==> config.mk <==
export PLATFORM = ihp-sg13g2
export DESIGN_NAME = uart_rx_byte
export DESIGN_NICKNAME = d
export VERILOG_FILES = /design/src/rtl/uart_rx_byte_pkg.sv /design/src/rtl/uart_rx_sync.sv /design/src/rtl/uart_rx_byte.sv
export SDC_FILE = /design/constraint.sdc
export NUM_CORES = 1
export LEC_CHECK = 0
export BUFFER_PORTS_ARGS = -buffer_cell sg13g2_buf_2
export CORE_UTILIZATION = 60
export DETAILED_ROUTE_END_ITERATION = 10
export PLACE_DENSITY = 0.82
export SLEW_MARGIN = 20
export SYNTH_ARGS = -nofsm -noshare
export SYNTH_HDL_FRONTEND = slang
export SYNTH_SLANG_ARGS = --single-unit
==> constraint.sdc <==
create_clock -name clk -period 2.3 [get_ports clk]
set_clock_uncertainty 0.15 [all_clocks]
set_input_delay 0.115 -clock clk [delete_from_list [all_inputs] [get_ports clk]]
set_output_delay 0.115 -clock clk [all_outputs]
set_load 0.05 [all_outputs]
==> src/rtl/uart_rx_byte_pkg.sv <==
// ============================================================================
// Module : uart_rx_byte_pkg
// Brief  : Shared state encoding and default bit timing for the UART receiver.
// Rev    : 1.0 - initial release
// ============================================================================
`default_nettype none

package uart_rx_byte_pkg;

    // 50 MHz system clock, 115200 baud
    localparam int DEFAULT_CLKS_PER_BIT = 434;

    typedef enum logic [2:0] {
        ST_IDLE      = 3'd0,
        ST_START     = 3'd1,
        ST_DATA      = 3'd2,
        ST_STOP      = 3'd3,
        ST_WAIT_HIGH = 3'd4
    } rx_state_e;

endpackage

`default_nettype wire

==> src/rtl/uart_rx_sync.sv <==
// ============================================================================
// Module : uart_rx_sync
// Brief  : Two-flop synchronizer for an idle-high serial line; resets to 1.
// Rev    : 1.0 - initial release
// ============================================================================
`default_nettype none

module uart_rx_sync (
    input  logic clk,
    input  logic rst,
    input  logic d_i,
    output logic q_o
);

    logic meta_q;
    logic sync_q;

    // Reset to the idle level so release never looks like a start bit
    always_ff @(posedge clk or posedge rst) begin
        if (rst) begin
            meta_q <= 1'b1;
            sync_q <= 1'b1;
        end else begin
            meta_q <= d_i;
            sync_q <= meta_q;
        end
    end

    assign q_o = sync_q;

endmodule

`default_nettype wire

==> src/rtl/uart_rx_byte.sv <==
// ============================================================================
// Module : uart_rx_byte
// Brief  : 8N1 UART receiver, mid-bit sampling, byte and framing-error strobes.
// Rev    : 1.0 - initial release
// ============================================================================
`default_nettype none

module uart_rx_byte
    import uart_rx_byte_pkg::*;
#(
    parameter int CLKS_PER_BIT = DEFAULT_CLKS_PER_BIT,
    parameter int CNT_WIDTH    = 16
) (
    input  logic       clk,
    input  logic       rst,
    input  logic       rx_i,
    output logic [7:0] byte_o,
    output logic       byte_available_o,
    output logic       framing_error_o,
    output logic       busy_o
);

    localparam logic [CNT_WIDTH-1:0] HALF_M1 = CNT_WIDTH'(CLKS_PER_BIT / 2 - 1);
    localparam logic [CNT_WIDTH-1:0] BIT_M1  = CNT_WIDTH'(CLKS_PER_BIT - 1);
    localparam logic [CNT_WIDTH-1:0] CNT_ONE = CNT_WIDTH'(1);

    logic                 rx_s;
    rx_state_e            state_q, state_d;
    logic [CNT_WIDTH-1:0] cnt_q, cnt_d;
    logic [2:0]           bit_idx_q, bit_idx_d;
    logic [7:0]           shift_q, shift_d;
    logic [7:0]           byte_q, byte_d;
    logic                 avail_q, avail_d;
    logic                 ferr_q, ferr_d;

    uart_rx_sync u_sync (
        .clk (clk),
        .rst (rst),
        .d_i (rx_i),
        .q_o (rx_s)
    );

    always_ff @(posedge clk or posedge rst) begin
        if (rst) begin
            state_q   <= ST_IDLE;
            cnt_q     <= '0;
            bit_idx_q <= '0;
            shift_q   <= '0;
            byte_q    <= '0;
            avail_q   <= 1'b0;
            ferr_q    <= 1'b0;
        end else begin
            state_q   <= state_d;
            cnt_q     <= cnt_d;
            bit_idx_q <= bit_idx_d;
            shift_q   <= shift_d;
            byte_q    <= byte_d;
            avail_q   <= avail_d;
            ferr_q    <= ferr_d;
        end
    end

    always_comb begin
        state_d   = state_q;
        cnt_d     = cnt_q;
        bit_idx_d = bit_idx_q;
        shift_d   = shift_q;
        byte_d    = byte_q;
        avail_d   = 1'b0;
        ferr_d    = 1'b0;

        case (state_q)
            ST_IDLE: begin
                cnt_d = '0;
                if (!rx_s) begin
                    state_d = ST_START;
                end
            end

            // Re-check the start bit at its midpoint to reject line glitches
            ST_START: begin
                if (cnt_q == HALF_M1) begin
                    cnt_d = '0;
                    if (!rx_s) begin
                        state_d   = ST_DATA;
                        bit_idx_d = '0;
                    end else begin
                        state_d = ST_IDLE;
                    end
                end else begin
                    cnt_d = cnt_q + CNT_ONE;
                end
            end

            ST_DATA: begin
                if (cnt_q == BIT_M1) begin
                    cnt_d     = '0;
                    shift_d   = {rx_s, shift_q[7:1]};
                    bit_idx_d = bit_idx_q + 3'd1;
                    if (bit_idx_q == 3'd7) begin
                        state_d = ST_STOP;
                    end
                end else begin
                    cnt_d = cnt_q + CNT_ONE;
                end
            end

            ST_STOP: begin
                if (cnt_q == BIT_M1) begin
                    cnt_d = '0;
                    if (rx_s) begin
                        byte_d  = shift_q;
                        avail_d = 1'b1;
                        state_d = ST_IDLE;
                    end else begin
                        ferr_d  = 1'b1;
                        state_d = ST_WAIT_HIGH;
                    end
                end else begin
                    cnt_d = cnt_q + CNT_ONE;
                end
            end

            // A held-low break must clear before another start bit is accepted
            ST_WAIT_HIGH: begin
                if (rx_s) begin
                    state_d = ST_IDLE;
                end
            end

            default: begin
                state_d = ST_IDLE;
            end
        endcase
    end

    assign byte_o           = byte_q;
    assign byte_available_o = avail_q;
    assign framing_error_o  = ferr_q;
    assign busy_o           = (state_q != ST_IDLE);

endmodule

`default_nettype wire

==> results of run 1 <==
[area by class of cell]
| type | count | area (um^2) |
|---|---|---|
| Sequential cell | 42 | 2060 |
| Clock inverter | 6 | 32.7 |
| Clock buffer | 9 | 131 |
| Timing Repair Buffer | 29 | 243 |
| Inverter | 11 | 59.9 |
| Multi-Input combinational cell | 139 | 1470 |
| Fill cell | 274 | 1930 |
[how the worst min path moves through the flow]
| stage | start | endpoint | cells past startpoint |
|---|---|---|---|
| floorplan | rx_i | u_sync.meta_q$_DFF_PP1_ | 1 |
| global placement | u_sync.meta_q$_DFF_PP1_ | u_sync.q_o$_DFF_PP1_ | 0 |
| detailed placement | u_sync.meta_q$_DFF_PP1_ | u_sync.q_o$_DFF_PP1_ | 0 |
| CTS | rst | state_q[2]$_DFFE_PP0P_ | 2 |
| global route | rst | state_q[2]$_DFFE_PP0P_ | 2 |
| finish | u_sync.meta_q$_DFF_PP1_ | u_sync.q_o$_DFF_PP1_ | 0 |
[routing by layer]
metal / wire length (um) / global-route usage, % / vias up
Metal1: - / - / 808
Metal2: 3270 / 18.4 / 768
Metal3: 2380 / 9.45 / 51
Metal4: 240 / 0.225 / 0
Metal5: 0 / 0 / -
[worst max-delay path: cells and delay by family (launching register included)]
family        cells  cell delay (ps)
buf+inv           2              370
flops             1              220
mux               1              210
simple gates      4              650
[repair_timing]
action                     4_1_cts  5_1_grt
setup endpoints to repair        0        0
hold buffers                     1        0
hold endpoints to repair         1        0
[metrics by stage]
stage / std cells / hold slack (ps) / power (mW)
after floorplan: 202 / 15.8 / 1.30
after global placement: 220 / 39.9 / 1.34
after detailed placement: 220 / 54.8 / 1.35
after CTS: 236 / 66.4 / 1.66
after global routing: 236 / 70.2 / 1.72
final: 236 / 68.8 / 1.66
[layout by cell type (no fill, tap or decap), drive strengths merged]
cell,netlist,layout
nor3,9,9
dfrbpq,42,42
a221oi,3,3
inv,11,17
buf,10,37
xor2,1,1
nor4,5,5
dlygate4sd3,0,1
or4,1,1
and4,2,2
nand3,12,12
a21o,6,6
nand2,19,19
or3,2,2
o21ai,25,25
nor2b,5,5
a21oi,9,9
mux2,15,15
nand4,4,4
nand2b,3,3
and2,4,4
nand3b,2,2
and3,1,1
nor2,11,11
[sequential cells by signal, indices dropped and copies added, names as in the netlist]
register          flops
byte_o                8
u_sync.meta_q         1
state_q               3
shift_q               8
framing_error_o       1
byte_available_o      1
u_sync.q_o            1
bit_idx_q             3
cnt_q                16
[logic make-up (layout without fill, tap and decap cells)]
group / Yosys count / after routing
compound gates: 43 / 43
xor+xnor: 1 / 1
buf+inv: 21 / 55
flops: 42 / 42
mux: 15 / 15
simple gates: 80 / 80
[power breakdown]
group	total, mW	internal (mW)	switching [mW]
Clock	0.316	0.152	0.164
Sequential	1.12	1.07	0.0495
Combinational	0.229	0.0777	0.151
==> summary.log, run 1 <==
[yosys] cell types occupying the most area after synthesis dfrbpq_1 (55%), mux2_1 (7.3%), o21ai_1 (6.1%)
[pwr] PwrDens 416 mW/mm^2
[placed_design] area of placed instances 0.00381 mm^2
[die] number of tap instances 0
[timing] max-fanout violation count 0
[global_routing] largest net degree at the start of global routing 9
[timing] min Tclk post-route 1720 ps
[die] I/O pin cnt 14
[layout] number of diodes added for antenna fixing 0
[layout] net total in the final layout 235
[routing] Avg Vias per Cell 6.89
[worst_setup_path] Setup crit start cnt_q[10]$_DFFE_PP0P_
[timing] Final setup violation count 0
[cts] clock tree sinks 42
[worst_setup_path] R2R depth 7
[layout] cell area after layout 0.00399 mm^2
[cts] number of H-tree levels 3
[min_path] class of the most critical hold timing path reg -> reg
[worst_setup_path] startpoint of the most critical register-to-register path cnt_q[10]$_DFFE_PP0P_
[timing] Period Utilization, post-route 74.8%
[routing] total wirelength of the detailed-routed design 5890 um
[timing] final-report max-slew violation count 0
[worst_setup_path] termination of the worst setup path byte_o[3]$_DFFE_PP0P_
[pwr] static leakage 142 nW
[yosys] Cell variety after synth 28
[yosys] cell taking the most area after synthesis dfrbpq_1
[worst_setup_path] arrival time of the worst setup path 1670 ps
[job] number of max-cap violations 0
[yosys] synthesized-area fraction occupied by ao, oa, aoi and oai cells 11.5%
[placed_design] RD Place Congestion 0.448
[cts] setup repair bufs after CTS 0
[worst_setup_path] reg-to-reg slack, setup 580 ps
[die] Initial Util 62.7%
[timing] worst slew slack as a fraction of its limit 86.6%
[cts] CTS Root Cell buf_4
[timing] total count of hold-check failures in the final report 0
[worst_setup_path] largest fanout on the critical path 8
[timing] summed negative setup slack over all endpoints 0 ps
[yosys] multiplexer area fraction after synthesis 7.33%
[cts] Clk Latency, worst-skew pair 220 ps
[yosys] share of the synthesized area in the top cell type 55.5%
[yosys] simple-gate portion of the synthesized area 20.2%
[cts] Max Root-Sink Buffers 2
[worst_setup_path] capturing point of the worst reg2reg path byte_o[3]$_DFFE_PP0P_
[routing] total DRC errors in the routed layout 0
[yosys] top cell types by occurrence after synthesis dfrbpq_1 (42), o21ai_1 (25), nand2_1 (19)
[global_routing] via count of the first global-routing pass 1541
[worst_setup_path] category of the worst setup path capture point flip-flop
[worst_setup_path] Top cell by count, worst path buf_1
[yosys] gate count of the mapped netlist 202
[worst_setup_path] worst setup path class reg -> reg
[yosys] post-synthesis average cell area 18.4 um^2
[yosys] post-synthesis instance area 0.00371 mm^2
[routing] number of design-rule violations left by the first detailed-router iteration 127
[die] Cell Rows 20
[global_routing] Global Route Usage Sum 6.74%
[die] width of the chip 114 um
[yosys] most used flip-flop cell after synthesis dfrbpq_1
[cts] CTS tree built
[placed_design] # port buffers 13
[worst_setup_path] sort of element at the start of the critical path flip-flop
[cts] number of gates resized after cts 0
[timing] post-layout worst setup margin 580 ps
[global_routing] global-route wire length before repair 9650 um
[die] placeable core area 0.00591 mm^2
[worst_setup_path] Critical Path Slowest Stage Cell and4_1
[global_routing] remaining global-route overflow 0
[layout] post-layout utilization of the core 67.5%
[routing] drt wl/cell 25.0 um
[cts] number of buffers inserted during clock tree synthesis 9
[outcome] run status finished, final reports clean
[layout] Syn-to-layout area delta 7.53%
[yosys] Seq/Total Area, Yosys 55.5%
[global_routing] antenna violations before repair 0
[yosys] XOR/XNOR Fraction of Synth Area 0.391%
[die] area of the die 0.0129 mm^2
[worst_setup_path] Worst path max stage delay 250 ps
[yosys] flop and latch count out of synthesis 42
[timing] maximum frequency from static timing analysis 581 MHz
[layout] fraction of final layout cells with drive strength greater than 1 10.6%
[routing] vias after detailed routing 1627
[placed_design] dpl ws 617 ps
[timing] worst-margin pin slew 337 ps
[yosys] post-synth net total 205
[yosys] Yosys warning total 1
[worst_setup_path] required time of the critical path 2260 ps
[yosys] largest family of logic cells by synthesized area simple AND/OR/NAND/NOR gates
[placed_design] Final HPWL DP 4460 um
[cts] post-CTS clock slew at the launch and capture registers of the worst setup and hold paths 50 ps
[yosys] most common cell in the synthesized netlist dfrbpq_1
[worst_setup_path] list of cells traversed by the critical path nor4_2 -> and4_1 -> nand3_1 -> buf_1 -> nor3_2 -> buf_1 -> mux2_1
[routing] number of search-and-repair iterations in the first detailed-routing pass 4
[routing] count of antenna-violating nets left after detailed routing 0
[pwr] VDD IR max 4.39 mV
[die] y dimension of the die 114 um
[timing] setup repair after global routing missed its margin no
No activity file was read; power rests on OpenSTA's default activity.
==> run 2: changes to the inputs <==
- CORE_UTILIZATION: 60 -> 59
- PLACE_DENSITY: 0.82 -> 0.81
- clock period: 2.3 -> 1.65 ns (I/O delays scaled with it)
==> summary.log, run 2 (synthesized netlist as in run 1, its figures left out) <==
[cts] CTS Root Cell buf_4
[timing] total count of hold-check failures in the final report 0 [unchanged]
[job] number of max-cap violations 0 [unchanged]
[global_routing] global-route wire length before repair 9610 um [-0.37%]
[timing] worst-margin pin slew 309 ps [-27.6 ps]
[layout] fraction of final layout cells with drive strength greater than 1 12.4% [+1.9 points]
[pwr] share of total power in sequential cells 67.2% [about the same]
[timing] max-fanout violation count 0 [unchanged]
[die] I/O pin cnt 14 [unchanged]
[min_path] class of the most critical hold timing path in -> async
[routing] count of antenna-violating nets left after detailed routing 0 [unchanged]
[worst_setup_path] reg-to-reg slack, setup 130 ps [-450 ps]
[die] area of the die 0.0131 mm^2 [+1.2%]
[worst_setup_path] Setup crit start cnt_q[4]$_DFFE_PP0P_
[placed_design] count of placed standard cells including taps 225 [+2.3%]
[pwr] Logic pwr share 13.9% [about the same]
[pwr] internal power consumption 1.81 mW [+40%]
[placed_design] Final HPWL DP 4440 um [-0.49%]
[worst_setup_path] R2R depth 6 [-1]
[global_routing] largest net degree at the start of global routing 9 [unchanged]
[timing] summed negative setup slack over all endpoints 0 ps [unchanged]
[cts] Max Root-Sink Buffers 2 [unchanged]
[pwr] static leakage 141 nW [-0.44%]
[placed_design] # port buffers 13 [unchanged]
[pwr] clock group share of total power 18.9% [about the same]
[layout] number of diodes added for antenna fixing 0 [unchanged]
[cts] setup repair bufs after CTS 0 [unchanged]
[layout] net total in the final layout 240 [+2.1%]
[global_routing] remaining global-route overflow 0 [unchanged]
[cts] CTS tree built
[global_routing] antenna violations before repair 0 [unchanged]
[layout] Filler Cell Count 281 [+2.6%]
[die] number of tap instances 0 [unchanged]
[cts] number of buffers inserted during clock tree synthesis 9 [unchanged]
[placed_design] RD Place Congestion 0.455 [+1.4%]
[pwr] NetSw 515 uW [+41%]
[pwr] Sw Share 22.1% [+0.16 points]
[cts] post-CTS clock slew at the launch and capture registers of the worst setup and hold paths 50 ps [about the same]
[worst_setup_path] largest fanout on the critical path 7 [-1]
[timing] min Tclk post-route 1520 ps [-199 ps]
[worst_setup_path] category of the worst setup path capture point flip-flop
[routing] Avg Vias per Cell 6.70 [-2.9%]
[layout] number of standard cells in the layout, taps in and fillers out 241 [+2.1%]
[layout] commonest cells after routing, fill and taps aside dfrbpq_1 (42), o21ai_1 (25), nand2_1 (19)
[worst_setup_path] capturing point of the worst reg2reg path state_q[0]$_DFFE_PP0P_
[layout] flip-flop count of the largest register, all copies and words added 16 [unchanged]
[global_routing] Global Route Usage Sum 6.70% [-0.039 points]
[routing] total DRC errors in the routed layout 0 [unchanged]
[worst_setup_path] worst setup path class reg -> reg
[routing] number of design-rule violations left by the first detailed-router iteration 119 [-6.3%]
[layout] Largest Register cnt_q
[routing] drt wl/cell 24.5 um [-1.8%]
[cts] clock tree sinks 42 [unchanged]
[routing] vias after detailed routing 1614 [-0.80%]
[routing] total wirelength of the detailed-routed design 5910 um [+0.25%]
[timing] setup repair after global routing missed its margin no
[timing] final-report max-slew violation count 0 [unchanged]
[worst_setup_path] sort of element at the start of the critical path flip-flop
[die] Cell Rows 20 [unchanged]
[layout] post-layout utilization of the core 67.9% [+0.41 points]
[worst_setup_path] startpoint of the most critical register-to-register path cnt_q[4]$_DFFE_PP0P_
[timing] worst slew slack as a fraction of its limit 87.7% [+1.1 points]
[timing] Final setup violation count 0 [unchanged]
[routing] number of search-and-repair iterations in the first detailed-routing pass 4 [unchanged]
[cts] Clk Latency, worst-skew pair 230 ps [about the same]
[global_routing] via count of the first global-routing pass 1599 [+3.8%]
[layout] most frequent standard cell in the layout excluding fill and tap cells dfrbpq_1
[worst_setup_path] arrival time of the worst setup path 1450 ps [-220 ps]
[outcome] run status finished, final reports clean
[die] y dimension of the die 114 um [+0.58%]
[worst_setup_path] required time of the critical path 1580 ps [-680 ps]
[die] width of the chip 114 um [+0.58%]
[pwr] PwrDens 576 mW/mm^2 [+38%]
[layout] Syn-to-layout area delta 8.85%
[die] placeable core area 0.00595 mm^2 [+0.61%]
[pwr] VDD IR max 3.96 mV [-9.9%]
[timing] maximum frequency from static timing analysis 658 MHz [+13%]
[worst_setup_path] termination of the worst setup path state_q[0]$_DFFE_PP0P_
[die] Initial Util 62.3% [-0.38 points]
[timing] Period Utilization, post-route 92.2% [+17 points]
[cts] number of H-tree levels 3 [unchanged]
## run 2: cell count changes in the layout (fill, tap and decap cells not counted)
cell and change:
buf_2 +4, buf_1 +1, a21oi_2 +1, a21oi_1 -1
## run 2: layer usage
layer / track usage, % / wire length [um]
Metal2: 17.4 / 3110
Metal3: 10.3 / 2540
Metal4: 0 / 239
Metal5: 0 / 10
## run 2: worst max-delay path, cell delays in order, from the launching register on
cell and delay [ps]:
dfrbpq_1 250, nor2b_1 120, and4_1 240, nand3_1 140, buf_2 150, or3_1 160
a221oi_1 150
## run 2: worst min-delay path by stage
| stage | to | slack [ps] | cells past startpoint |
|---|---|---|---|
| after global routing | shift_q[3]$_DFFE_PP0P_ | 30 | 2 |
| after CTS | shift_q[4]$_DFFE_PP0P_ | 40 | 2 |
| final | shift_q[4]$_DFFE_PP0P_ | 40 | 2 |
| after detailed placement | u_sync.meta_q$_DFF_PP1_ | 40 | 2 |
| after global placement | u_sync.q_o$_DFF_PP1_ | 40 | 0 |
| after floorplan | u_sync.meta_q$_DFF_PP1_ | -20 | 1 |
## run 2: area by class of cell
class / instances / area [um^2] / share of cell area (%)
clock buffers: 9 / 131 / 3.23
clock inverters: 6 / 32.7 / 0.809
inverters: 11 / 59.9 / 1.48
multi-input cells: 139 / 1470 / 36.4
flip-flops and latches: 42 / 2060 / 50.9
repair buffers: 34 / 287 / 7.10
## run 2: power by group through the flow
stage,combinational (mW),sequential [mW],clock (mW)
final,0.323,1.57,0.440
after global routing,0.364,1.57,0.491
after CTS,0.318,1.56,0.454
after detailed placement,0.317,1.58,0
after global placement,0.291,1.57,0
after floorplan,0.252,1.56,0
## run 2: metrics by stage
stage          power (mW)  cell area, um^2  hold WS [ps]  worst slack, ps
6_report             2.33             4040          40.6              129
5_1_grt              2.42             4040          28.2             25.9
4_1_cts              2.33             4030          36.3              108
3_5_place_dp         1.90             3850          43.9              122
3_3_place_gp         1.86             3850          35.4              182
2_1_floorplan        1.81             3710         -16.7              277
## run 2: repair_timing
action	4_1_cts	5_1_grt
hold endpoints to repair	1	0
hold buffers	1	0
setup endpoints to repair	0	1
gates resized for setup	0	2
